### config.mk
export PLATFORM = ihp-sg13g2
export DESIGN_NAME = word_tokenizer
export DESIGN_NICKNAME = d
export VERILOG_FILES = /design/src/rtl/word_tokenizer.sv
export SDC_FILE = /design/constraint.sdc
export NUM_CORES = 1
export LEC_CHECK = 0
export ABC_CLOCK_PERIOD_IN_PS = 2500
export CAP_MARGIN = 25
export CELL_PAD_IN_SITES_DETAIL_PLACEMENT = 1
export CELL_PAD_IN_SITES_GLOBAL_PLACEMENT = 1
export CORE_ASPECT_RATIO = 0.5
export CORE_UTILIZATION = 32
export DETAILED_ROUTE_END_ITERATION = 10
export DONT_BUFFER_PORTS = 1
export PLACE_DENSITY = 0.63
export SYNTH_ARGS = -nofsm -noshare
export SYNTH_HDL_FRONTEND = slang
export SYNTH_SLANG_ARGS = --single-unit
export TNS_END_PERCENT = 100
### constraint.sdc
create_clock -name i_clk -period 2.5 [get_ports i_clk]
set_input_delay 0.125 -clock i_clk [delete_from_list [all_inputs] [get_ports i_clk]]
set_output_delay 0.125 -clock i_clk [all_outputs]
set_load 0.03 [all_outputs]
### src/rtl/word_tokenizer.sv
// Splits a character stream into whitespace-delimited words and holds each word for a
// valid/ready consumer. Define WORD_TOKENIZER_BACKSPACE_EN to treat 0x08/0x7F as edit characters.
module word_tokenizer #(
   parameter  int WIDTH      = 32,
   localparam int WIDTH_BITS = $clog2(WIDTH) + 1,
   localparam int DATA_WIDTH = 8
) (
   input  logic                  i_clk,
   input  logic                  i_rst_n,
   input  logic [DATA_WIDTH-1:0] i_data,
   input  logic                  i_valid,
   output logic                  o_ready,
   output logic [DATA_WIDTH-1:0] o_word [WIDTH-1:0],
   output logic [WIDTH_BITS-1:0] o_len,
   output logic                  o_valid,
   input  logic                  i_ready,
   output logic                  o_ovf,
   output logic                  o_eol
);

   localparam int IDX_BITS = (WIDTH > 1) ? $clog2(WIDTH) : 1;

   typedef enum logic [1:0] {
      IDLE    = 2'd0,
      COLLECT = 2'd1,
      HOLD    = 2'd2
   } state_t;

   state_t state, state_next;

   logic is_delim, is_eol, is_edit;
   logic wr_en, drop, bs_en, clr, eol_set;
   logic [WIDTH_BITS-1:0] len_m1;
   logic [IDX_BITS-1:0]   wr_idx, bs_idx;

   assign is_eol   = (i_data == 8'h0D) || (i_data == 8'h0A);
   assign is_delim = is_eol || (i_data == 8'h20) || (i_data == 8'h09);

`ifdef WORD_TOKENIZER_BACKSPACE_EN
   assign is_edit = (i_data == 8'h08) || (i_data == 8'h7F);
`else
   assign is_edit = 1'b0;
`endif

   // Indices are only used when the length is in range, so truncation is safe.
   assign len_m1 = o_len - 1'b1;
   assign wr_idx = o_len[IDX_BITS-1:0];
   assign bs_idx = len_m1[IDX_BITS-1:0];

   // Handshake flags come straight from the state register: no input-to-output paths.
   assign o_ready = (state != HOLD);
   assign o_valid = (state == HOLD);

   // NOTE: non-blocking assignments in clocked blocks so every register samples pre-edge values.
   always_ff @(posedge i_clk or negedge i_rst_n) begin
      if (!i_rst_n) state <= IDLE;
      else          state <= state_next;
   end

   // NOTE: every output of this block gets a default first, otherwise a latch is inferred.
   always_comb begin
      state_next = state;
      wr_en      = 1'b0;
      drop       = 1'b0;
      bs_en      = 1'b0;
      clr        = 1'b0;
      eol_set    = 1'b0;
      case (state)
         IDLE: begin
            if (i_valid && !is_delim && !is_edit) begin
               wr_en      = 1'b1;
               state_next = COLLECT;
            end
         end
         COLLECT: begin
            if (i_valid) begin
               if (is_edit) begin
                  bs_en = (o_len != '0);
               end else if (is_delim) begin
                  if (o_len != '0) begin
                     state_next = HOLD;
                     eol_set    = is_eol;
                  end else begin
                     // Word fully erased: drop any sticky overflow and emit nothing.
                     clr        = 1'b1;
                     state_next = IDLE;
                  end
               end else if (o_len < WIDTH_BITS'(WIDTH)) begin
                  wr_en = 1'b1;
               end else begin
                  drop = 1'b1;
               end
            end
         end
         HOLD: begin
            if (i_ready) begin
               clr        = 1'b1;
               state_next = IDLE;
            end
         end
         default: state_next = IDLE;
      endcase
   end

   // NOTE: the word buffer is reset because unused entries are visible outputs that must read 0x00.
   always_ff @(posedge i_clk or negedge i_rst_n) begin
      if (!i_rst_n) begin
         for (int i = 0; i < WIDTH; i++) o_word[i] <= '0;
         o_len <= '0;
         o_ovf <= 1'b0;
         o_eol <= 1'b0;
      end else if (clr) begin
         for (int i = 0; i < WIDTH; i++) o_word[i] <= '0;
         o_len <= '0;
         o_ovf <= 1'b0;
         o_eol <= 1'b0;
      end else begin
         if (wr_en) begin
            o_word[wr_idx] <= i_data;
            o_len          <= o_len + 1'b1;
         end
         if (bs_en) begin
            o_word[bs_idx] <= '0;
            o_len          <= len_m1;
         end
         if (drop)    o_ovf <= 1'b1;
         if (eol_set) o_eol <= 1'b1;
      end
   end

endmodule

# --- After elaboration in Yosys (flattened, before gate mapping) ---
# Index checks and enable logic that the tools add are counted.
classes:
  n_addsub: 1
  magnitude_cmp: 3
  n_eq_ne: 11
  n_mux: 35
  reduce_logical: 12
ops:
  columns: ["operator", "count"]
  rows:
  - ["two-way mux 256 bit", 2]
  - ["bitwise mux 256 bit", 1]
  - ["demux 8 bit (select 5 bit)", 1]
  - ["equality test 8 x 4 -> 1 bit, second input constant", 3]
  - ["two-way mux 1 bit", 20]
  - ["two-way mux 6 bit", 2]
  - ["two-way mux 2 bit", 5]
  - ["equality test 8 x 6 -> 1 bit, second input constant", 1]
  - ["two-way mux 8 bit", 1]
  - ["!= test 2 bit, second input constant", 4]
  - ["adder 6 x 1 -> 6 bit, second input constant", 1]
  - ["< comparator 5 x 6 -> 1 bit, second input constant", 1]
  - ["< comparator 6 bit, second input constant", 1]
  - ["case mux 2 bit (3 select lines)", 1]
  - ["nonzero test 2 bit", 3]
  - ["nonzero test 6 bit", 1]
  - ["greater-or-equal comparator 5 x 1 -> 1 bit, second input constant", 1]
  - ["case mux 1 bit (2 select lines)", 2]
  - ["AND reduction 4 bit", 1]
  - ["logical OR 1 bit", 3]
  - ["equality test 2 x 1 -> 1 bit, second input constant", 1]
  - ["equality test 2 bit, second input constant", 1]
  - ["logical AND 1 bit", 2]
  - ["zero test 2 bit", 1]
  - ["other kinds (2)", 2]
word_totals:
  regBits: 266
  in_bits: 12
  out_inout_bits: 266
  word_cells: 98

# --- Logic depth before layout (Yosys ltp) ---
# Gate-level depths: netlist of run 1.
depth:
  word_depth: 10
  mapped_depth: 10
  depth_no_buf: 6

# --- Worst setup path after synthesis of run 1 ---
# No wires, ideal clock.
synth_timing:
  kind: "register -> register"
  from: "register o_len[4]"
  to: "register o_word[207] (netlist bit)"
  arrival_time_ps: 1234
  slack_ps: 1150
  stages_incl_launch_ff: 10
  path_buffers: 4
  period_less_slack_ps: 1350
  cell_sequence: "dfrbpq_1 -> buf_2 -> and2_1 -> buf_2 -> nor2b_1 -> buf_2 -> nand3_1 -> buf_4 -> mux2_1 -> and2_1"
synth_between:
  elab_chain_len: 7
  word_cells_on_any_way: 19
  classes_between: "order compare: 3; mux: 13; reduce/logical: 3"
synth_lines:
  columns: ["item", "line_no", "rtl"]
  rows:
  - ["start: declaration", "14", "output logic [WIDTH_BITS-1:0] o_len,"]
  - ["start signal: assignment", "120", "o_len <= o_len + 1'b1;"]
  - ["start signal: assignment", "124", "o_len <= len_m1;"]
  - ["< comparator 5 x 6 -> 1 bit (implied by the code) or greater-or-equal comparator 5 x 1 -> 1 bit (tied branches)", "119", "o_word[wr_idx] <= i_data;"]
  - ["logical AND 1 bit (implied by the code)", "119", null]
  - ["two-way mux 8 bit (implied by the code)", "119", null]
  - ["demux 8 bit (select 5 bit)", "119", null]
  - ["bitwise mux 256 bit", "119", null]
  - ["two-way mux 256 bit", "118", "if (wr_en) begin"]
  - ["two-way mux 256 bit", "112", "end else if (clr) begin"]
  - ["end signal: indexed assignment", "119", null]
  - ["end: declaration", "13", "output logic [DATA_WIDTH-1:0] o_word [WIDTH-1:0],"]
# Several ways; a longest one is shown, not always the timed one. The select of a mux whose other input is x is not followed.
# A chain may end at the register's enable or synchronous reset.

# --- Worst setup path after layout of run 1 ---
layout_timing:
  from: "register o_len[5]"
  to: "register o_word[111] (netlist bit)"
layout_between:
  elab_chain_len: 6
  word_cells_on_any_way: 12
  classes_between: "order compare: 1; mux: 9; reduce/logical: 2"
layout_lines:
  columns: ["item", "line_no", "rtl"]
  rows:
  - ["< comparator 6 bit or nonzero test 6 bit (tied branches)", "88, 80", null]
  - ["two-way mux 1 bit, on equally long branches", "88, 80", null]
  - ["two-way mux 1 bit", "79", "end else if (is_delim) begin"]
  - ["two-way mux 1 bit", "76", "if (i_valid) begin"]
  - ["case mux 1 bit (2 select lines)", "68", "case (state)"]
  - ["nonzero test 2 bit (no source line) or two-way mux 256 bit (tied branches)", null, null]
# Several ways; a longest one is shown, not always the timed one.

==> flow_summary.ini, run 1 <==
[yosys]
synth_common_cells = 266 x dfrbpq_1, 213 x and2_1, 208 x mux2_1, 68 x nand3_1, 58 x nand2_1
syn_inst = 1038
synth_largest_area_cell = dfrbpq_1
synth_area_per_cell_um2 = 21.8
synth_fp_nets = 1050
yosys-top-cells-area = dfrbpq_1 58%, mux2_1 17%, and2_1 8.5%
synth_ff_type = dfrbpq_1
ys_types = 31
seq_area_frac_synth_pct = 57.6
yosys.area.top_type_share_pct = 57.6
yosys_warnings = 1
synth_area_um2 = 22600
synth_seq_cells = 266
synth.most_common_cell = dfrbpq_1

[setup_path]
cp.buffers_inverters = 1
worstPathCellList = nand2_1, nand2_1, a221oi_1, buf_1, nand3_1, mux2_1, and2_1
start_kind = flip-flop
cp_top_family = simple AND/OR/NAND/NOR gates
r2r_slack_ns = 0.56
crit_arrival_ns = 2.09
worst_r2r_endpoint = o_word[111]
cp-end-kind = flip-flop
max_stage_delay_ns = 0.44
r2r_cells = 7
crit_type = reg -> reg
critPathSlowestCell = nand3_1
required_ns = 2.65
cp_common_cell = nand2_1
r2r-start = o_len[5]
cp_max_fo = 8

[drt]
vias = 7917
ant_nets = 0
drt_first_pass_iters = 4
drc_errors = 0
routed_wl_mm = 54.6
vias_per_cell = 7.34
drt_iter0_markers = 377
drt-metal2-wl_mm = 33.7
dr_wl_metal4_um = 501
wl_per_cell_um = 50.6
dr_wl_metal3_mm = 20.4

[cells_and_area]
antenna_cells = 0
final_nets = 1086
area_delta_synth_final_pct = 6.36
drive_gt1_share_pct = 5.38
multiInputGateArea_um2 = 7840
fin_util_pct = 34.6
fillers = 4522
seq_area_um2 = 13000

[sta]
drv_fanout = 0
fin_setup_tns_ns = 0
setup_ws_ns = 0.559
finalCriticalPeriod_ns = 1.94
finalCritPeriodShare_pct = 77.6
relSlewSlack_pct = 76.0
skew_ns = 0.00508
fmax_mhz = 515
final-setup-viol-count = 0
hold_violations = 14
timing.hold.ws_ns = -0.0252
max_slew.worst_pin.slew_ns = 0.603
maxSlewViolCount = 0
rsz0062_at_grt = false

[floorplanning]
start_util_pct = 32.5
dieArea_um2 = 91600
die_w_um = 411
die_h_um = 223
tap_cells = 0
ios = 278
fp-row-count = 49
core-area_um2 = 69500

[power]
p_leak_nw = 2930
cellPowerDensity_nw_per_um2 = 723
power_w = 0.0174
vdd_drop_max_v = 0.00620

[clock_tree]
clock_sinks = 266
h-tree-depth = 3
clk_latency_ns = 0.27
clock_path_buffers = 3
clkTransAtPathRegs_ns = 0.03
cts_setup_buffers = 0
cts_buffers = 43
tritoncts = done
cts_root_buf = buf_16

[placement]
dpl.hpwl_mm = 37.1
port_buffers = 0
place_ws_ns = 0.547
place.gp.congestion = 0.475

[global_routing]
antenna_found_initial = 0
grt_max_degree = 267
grt_pass1_wl_mm = 77.6
grt_usage_pct = 7.61
grt_overflow = 0
grt_pass1_vias = 8456

[run_status]
violations = hold timing
outcome = finished, violations left

[hold_path]
hold_class = in -> async

[run]
maxCapViolations = 0
## worst reg2reg max path: cells and delay by family, from the launching register on
family	cells	stage delay, ns
mux	1	0.24
compound gates	1	0.34
simple gates	4	0.71
flops	1	0.30
buf+inv	1	0.24
## routing by layer
layer   track usage [%]  part of all wire (%)
Metal5                0                     0
Metal4                0                  0.92
Metal3             10.3                    37
Metal2             21.6                    62
## sequential cells by signal, summed over array words and instances, names as in the netlist
register	cells
o_word	256
o_len	6
o_ovf	1
o_eol	1
state	2
## kinds of logic after synthesis
logic type | Yosys count | share of synthesized area (%)
AOI/OAI and AO/OA | 62 | 2.58
xor gates and xnor gates | 4 | 0.257
buffers and inverters | 116 | 7.68
and+or+nand+nor | 382 | 15.1
muxes | 208 | 16.7
DFF | 266 | 57.6
## stage by stage
stage,area [um^2],instances
global placement,21600,1016
detailed placement,21600,1016
global route,24000,1079
CTS,24000,1078
floorplan,22600,1038
finish,24000,1079
## worst max path at each step
stage | startpoint | end | slack (ns) | depth (start not counted)
5_1_grt | o_len[1] | o_word[6] | 0.41 | 9
3_5_place_dp | i_data[0] | o_word[105] | 0.55 | 7
6_report | o_len[5] | o_word[111] | 0.56 | 7
2_1_floorplan | o_len[4] | o_word[207] | 1.15 | 9
3_3_place_gp | o_len[5] | o_word[27] | 0.62 | 7
4_1_cts | o_len[5] | o_word[104] | 0.56 | 7
## cell usage in the layout (no fill, tap or decap), drive strengths merged, types with 2 or more instances in the layout
cell / netlist / layout
a22oi: 3 / 3
mux2: 208 / 208
dfrbpq: 266 / 266
nand3b: 2 / 2
and2: 214 / 214
nand2: 59 / 59
nand4: 8 / 8
buf: 113 / 141
a221oi: 2 / 2
nor2b: 11 / 11
nand3: 68 / 68
xor2: 2 / 2
dlygate4sd3: 0 / 13
inv: 3 / 3
nor4: 3 / 3
nor3: 2 / 2
a21oi: 51 / 51
o21ai: 5 / 5
xnor2: 2 / 2
nor2: 10 / 10
nand2b: 3 / 3
## area by class of cell
class	count	share of cell area [%]
clock buffers	50	9.43
inverters	3	0.0679
multi-input cells	656	32.6
flip-flops and latches	266	54.2
repair buffers	104	3.70
## power breakdown
group | switching [W] | internal [W] | total, W
registers | 0.00267 | 0.00819 | 0.0109
logic | 0.000845 | 0.00141 | 0.00226
clock network | 0.00137 | 0.00291 | 0.00428
## repair_timing
action                    4_1_cts  5_1_grt
resized for setup               0        0
hold endpoints to repair       23        1
hold buffers                   12        1
No activity file was read; power rests on OpenSTA's default activity.
==> run 2, diff against run 1 <==
- ABC_AREA: default -> 1
- ABC_CLOCK_PERIOD_IN_PS: 2500 -> 1650
- PLACE_DENSITY: 0.63 -> 0.67
- clock period: 2.5 -> 1.65 ns (I/O delays scaled with it)
==> flow_summary.ini, run 2 <==
[cells_and_area]
multiInputGateArea_um2 = 7460
mostFrequentLayoutCells = 768 x nand2_1, 266 x dfrbpq_1, 73 x buf_1
regMostFlops = o_word
reg_top3 = o_word (256), o_len (6), state (2)
layout_commonest_cell = nand2_1
antenna_cells = 0
final_nets = 1404
drive_gt1_share_pct = 14.3
final_cells = 1397
fillers = 4632
finalInstanceArea_um2 = 23800
area_delta_synth_final_pct = 8.28
largest_reg_flops = 256
seq_area_um2 = 13000

[floorplanning]
start_util_pct = 32.7
core-area_um2 = 67100
ios = 278
dieArea_um2 = 89300
die_h_um = 220
tap_cells = 0
fp-row-count = 48
die_w_um = 406

[setup_path]
crit_arrival_ns = 1.68
r2r-start = o_len[4]
r2r_slack_ns = 0.12
cp_max_fo = 8
cp_common_cell = nand2_1
worstPathCellList = nor2_1, nand2_1, nor2b_2, nand3b_1, nand3b_1, nand2_2, buf_4, nor2_2, buf_4, buf_2, nand2_1, nand2_1
max_stage_delay_ns = 0.18
r2r_cells = 12
required_ns = 1.80
cp-end-kind = flip-flop
critPathSlowestCell = dfrbpq_1
start_kind = flip-flop
crit_type = reg -> reg
worst_r2r_endpoint = o_word[166]

[clock_tree]
cts_buffers = 43
clock_sinks = 266
h-tree-depth = 3
cts_root_buf = buf_16
tritoncts = done
clk_latency_ns = 0.27
clock_path_buffers = 3
clkTransAtPathRegs_ns = 0.02

[power]
switchingPower_w = 0.00652
vdd_drop_max_v = 0.0249
combPwrFrac_pct = 10.8
p_leak_nw = 2720
swShare_pct = 28.0
power_frac_seq_pct = 61.4
p_clk_share_pct = 27.9
p_int_w = 0.0167
cellPowerDensity_nw_per_um2 = 978

[global_routing]
grt_usage_pct = 7.61
grt_pass1_vias = 9087
grt_max_degree = 261
grt_overflow = 0
antenna_found_initial = 0
grt_pass1_wl_mm = 76.9

[yosys]
synth_seq_cells = 266
synth_ff_type = dfrbpq_1
synth_common_cells = 768 x nand2_1, 266 x dfrbpq_1, 64 x nor2_2, 45 x nand2_2, 32 x buf_8
synth.most_common_cell = nand2_1
synth_area_per_cell_um2 = 16.7
seq_area_frac_synth_pct = 59.3
syn_inst = 1314
yosys.area.top_type_share_pct = 59.3
synth_largest_area_cell = dfrbpq_1
ys_types = 22
synth_area_um2 = 22000
yosys_warnings = 1
yosys-top-cells-area = dfrbpq_1 59%, nand2_1 25%, buf_8 3.4%
synth_fp_nets = 1326

[drt]
routed_wl_mm = 53.7
ant_nets = 0
drt_first_pass_iters = 4
drc_errors = 0
vias_per_cell = 6.34
wl_per_cell_um = 38.4
drt_iter0_markers = 395
vias = 8853

[hold_path]
hold_class = in -> async

[run_status]
violations = hold timing
outcome = finished, violations left

[run]
maxCapViolations = 0

[sta]
relSlewSlack_pct = 86.9
timing.hold.ws_ns = -0.0588
rsz0062_at_grt = false
drv_fanout = 0
hold_violations = 50
skew_ns = 0.00603
final-setup-viol-count = 0
finalCriticalPeriod_ns = 1.53
fmax_mhz = 652
finalCritPeriodShare_pct = 93.0
maxSlewViolCount = 0
max_slew.worst_pin.slew_ns = 0.328

[placement]
placement.cell_area_um2 = 21300
port_buffers = 0
dpl.hpwl_mm = 39.5
place_inst = 1338
place.gp.congestion = 0.475
-- run 2: final cells by class --
| class | count | share of cell area, % |
|---|---|---|
| clock buffers | 50 | 9.53 |
| inverters | 22 | 0.526 |
| multi-input cells | 953 | 31.4 |
| flip-flops and latches | 266 | 54.8 |
| repair buffers | 106 | 3.82 |
-- run 2: worst max path at each step --
stage	start	to	depth (start not counted)
after global routing	o_len[4]	o_word[196]	11
final	o_len[4]	o_word[166]	12
after CTS	o_len[1]	o_word[97]	9
after detailed placement	o_len[1]	o_word[97]	9
after floorplan	o_len[1]	o_word[100]	12
after global placement	o_len[1]	o_word[51]	10
-- run 2: timing repair --
item                                    in CTS  in global routing
gates resized for setup                      8                 18
pin swaps                                    2                  1
setup buffers                                3                  4
endpoints found under the setup margin     129                248
gates cloned                                 0                  0
hold endpoints to repair                    10                  0
hold buffers                                 3                  0
-- run 2: worst max-delay path, delay by kind of cell, from the launching register on --
| family | cells | cell delay (ns) |
|---|---|---|
| and+or+nand+nor | 9 | 0.88 |
| buffers and inverters | 3 | 0.37 |
| DFF | 1 | 0.18 |
-- run 2: cell families after synthesis --
group                     Yosys count  share of synthesized area [%]
buffers and inverters              95                           6.85
AOI/OAI and AO/OA                  15                          0.619
and+or+nand+nor                   937                           33.2
DFF                               266                           59.3
xor gates and xnor gates            1                         0.0661
-- run 2: through the flow --
step	TNS (ns)	setup slack (ns)	power, W	util [%]
after global placement	-2.41	-0.0968	0.0168	31.8
final	0	0.116	0.0233	35.4
after detailed placement	-5.19	-0.132	0.0169	31.8
after global routing	0	0.00221	0.0241	35.4
after floorplan	0	0.254	0.0157	-
after CTS	-4.59	-0.154	0.0235	35.3
-- run 2: power groups by stage --
stage / Sequential (W) / Combinational, W / Clock [W]
6_report: 0.0143 / 0.00251 / 0.00648
5_1_grt: 0.0145 / 0.00287 / 0.00677
4_1_cts: 0.0144 / 0.00252 / 0.00654
3_5_place_dp: 0.0145 / 0.00247 / 0
3_3_place_gp: 0.0144 / 0.00235 / 0
2_1_floorplan: 0.0138 / 0.00188 / 0
-- run 2: routing by layer --
| layer | vias to the layer above | track usage (%) | wire length [um] |
|---|---|---|---|
| Metal5 | - | 0 | 0 |
| Metal4 | 0 | 0 | 727 |
| Metal3 | 87 | 10.8 | 20700 |
| Metal2 | 4390 | 20.7 | 32300 |
| Metal1 | 4376 | - | - |
==> run 3, diff against run 2 <==
- HOLD_SLACK_MARGIN: default -> 0.1
==> flow_summary.ini, run 3 (synthesis gave the netlist of run 2 again) <==
[run_status]
outcome = finished, violations left
violations = hold timing

[floorplanning]
tap_cells = 0
ios = 278
dieArea_um2 = 89300
start_util_pct = 32.7
core-area_um2 = 67100
die_h_um = 220
fp-row-count = 48
die_w_um = 406

[drt]
wl_per_cell_um = 38.5
routed_wl_mm = 54.5
vias = 8989
drt_first_pass_iters = 4
ant_nets = 0
drc_errors = 0
vias_per_cell = 6.35
drt_iter0_markers = 429

[global_routing]
grt_overflow = 0
grt_usage_pct = 7.65
antenna_found_initial = 0
grt_pass1_vias = 9100
grt_pass1_wl_mm = 77.3
grt_max_degree = 200

[setup_path]
crit_arrival_ns = 1.69
worstPathCellList = nor2_1, nand2_1, nor2b_2, nand3b_1, nand3b_1, nand2_2, buf_4, nor2_2, buf_8, buf_1, nand2_1, nand2_1
r2r-start = o_len[4]
cp_common_cell = nand2_1
max_stage_delay_ns = 0.18
cp_max_fo = 6
cp.buffers_inverters = 3
start_kind = flip-flop
critPathSlowestCell = dfrbpq_1
crit_type = reg -> reg
r2r_slack_ns = 0.10
worst_r2r_endpoint = o_word[230]
required_ns = 1.80
cp-startpoint = o_len[4]
cp-end-kind = flip-flop
r2r_cells = 12
cp_top_family = simple AND/OR/NAND/NOR gates

[cells_and_area]
area_delta_synth_final_pct = 9.27
regMostFlops = o_word
reg_top3 = o_word (256), o_len (6), state (2)
final_nets = 1423
largest_reg_flops = 256
finalInstanceArea_um2 = 24000
mostFrequentLayoutCells = 768 x nand2_1, 266 x dfrbpq_1, 84 x buf_1
fillers = 4633
drive_gt1_share_pct = 14.2
antenna_cells = 0
fin_util_pct = 35.8
final_cells = 1416
layout_commonest_cell = nand2_1

[sta]
drv_fanout = 0
hold_violations = 4
final-setup-viol-count = 0
skew_ns = 0.00812
finalCritPeriodShare_pct = 93.7
timing.hold.ws_ns = -0.0276
finalCriticalPeriod_ns = 1.55
fmax_mhz = 647
max_slew.worst_pin.slew_ns = 0.321
setup_ws_ns = 0.104
maxSlewViolCount = 0
relSlewSlack_pct = 87.2

[clock_tree]
clkTransAtPathRegs_ns = 0.02
cts_root_buf = buf_16
clock_sinks = 266
cts_buffers = 43
clock_path_buffers = 3
tritoncts = done
clk_latency_ns = 0.27
h-tree-depth = 3

[power]
vdd_drop_max_v = 0.0247
cellPowerDensity_nw_per_um2 = 972
p_leak_nw = 2710

[placement]
place_ws_ns = -0.132
placement.cell_area_um2 = 21300
port_buffers = 0
place.gp.congestion = 0.475
dpl.hpwl_mm = 39.5
place_inst = 1338

[run]
maxCapViolations = 0

[hold_path]
hold_class = in -> async
==> run 3: cell types whose count changed in the layout (fill, tap and decap cells not counted), sizes merged <==
cell         delta
dlygate4sd3     +7
buf            +12
==> run 3: worst max-delay path by stage <==
stage                  end  depth (start not counted)  slack (ns)
5_1_grt        o_word[165]                         11       -0.01
4_1_cts         o_word[97]                          9       -0.15
2_1_floorplan  o_word[100]                         12        0.25
3_3_place_gp    o_word[51]                         10        -0.1
6_report       o_word[230]                         12        0.10
3_5_place_dp    o_word[97]                          9       -0.13
==> run 3: power breakdown <==
group / switching, W / internal, W
clock network: 0.00208 / 0.00440
logic: 0.00169 / 0.000867
registers: 0.00279 / 0.0115
==> run 3: layer usage <==
layer | track usage, % | vias to the layer above | routed length [um] | part of all wire [%]
Metal4 | 0 | 0 | 956 | 1.8
Metal3 | 10.8 | 130 | 20900 | 38
Metal2 | 20.9 | 4440 | 32600 | 60
Metal1 | - | 4419 | - | -
Metal5 | 0 | - | 0 | 0
==> run 3: timing repair <==
item,CTS,global route
endpoints found under the hold margin,37,2
cloned,0,0
endpoints found under the setup margin,129,248
hold buffers,9,1
pin swaps,2,1
resized for setup,8,20
setup buffers,3,4
==> run 3: through the flow <==
step	power, W	hold slack [ns]	setup TNS (ns)
final	0.0233	-0.0276	0
after CTS	0.0235	0.106	-4.59
after global routing	0.0242	0.107	-0.0337
after global placement	0.0168	0.219	-2.41
after detailed placement	0.0169	0.220	-5.19
after floorplan	0.0157	0.180	0
==> run 3: area by class of cell <==
cell class / instances / area, um^2 / area share, %
Timing Repair Buffer: 125 / 1130 / 4.69
Inverter: 22 / 125 / 0.521
Multi-Input combinational cell: 953 / 7460 / 31.1
Sequential cell: 266 / 13000 / 54.3
Clock buffer: 50 / 2270 / 9.45
==> run 3: worst register-to-register path: cells and delay by family, from the launching register on <==
| family | cells | stage delay [ns] |
|---|---|---|
| buffers and inverters | 3 | 0.39 |
| DFF | 1 | 0.18 |
| and+or+nand+nor | 9 | 0.88 |
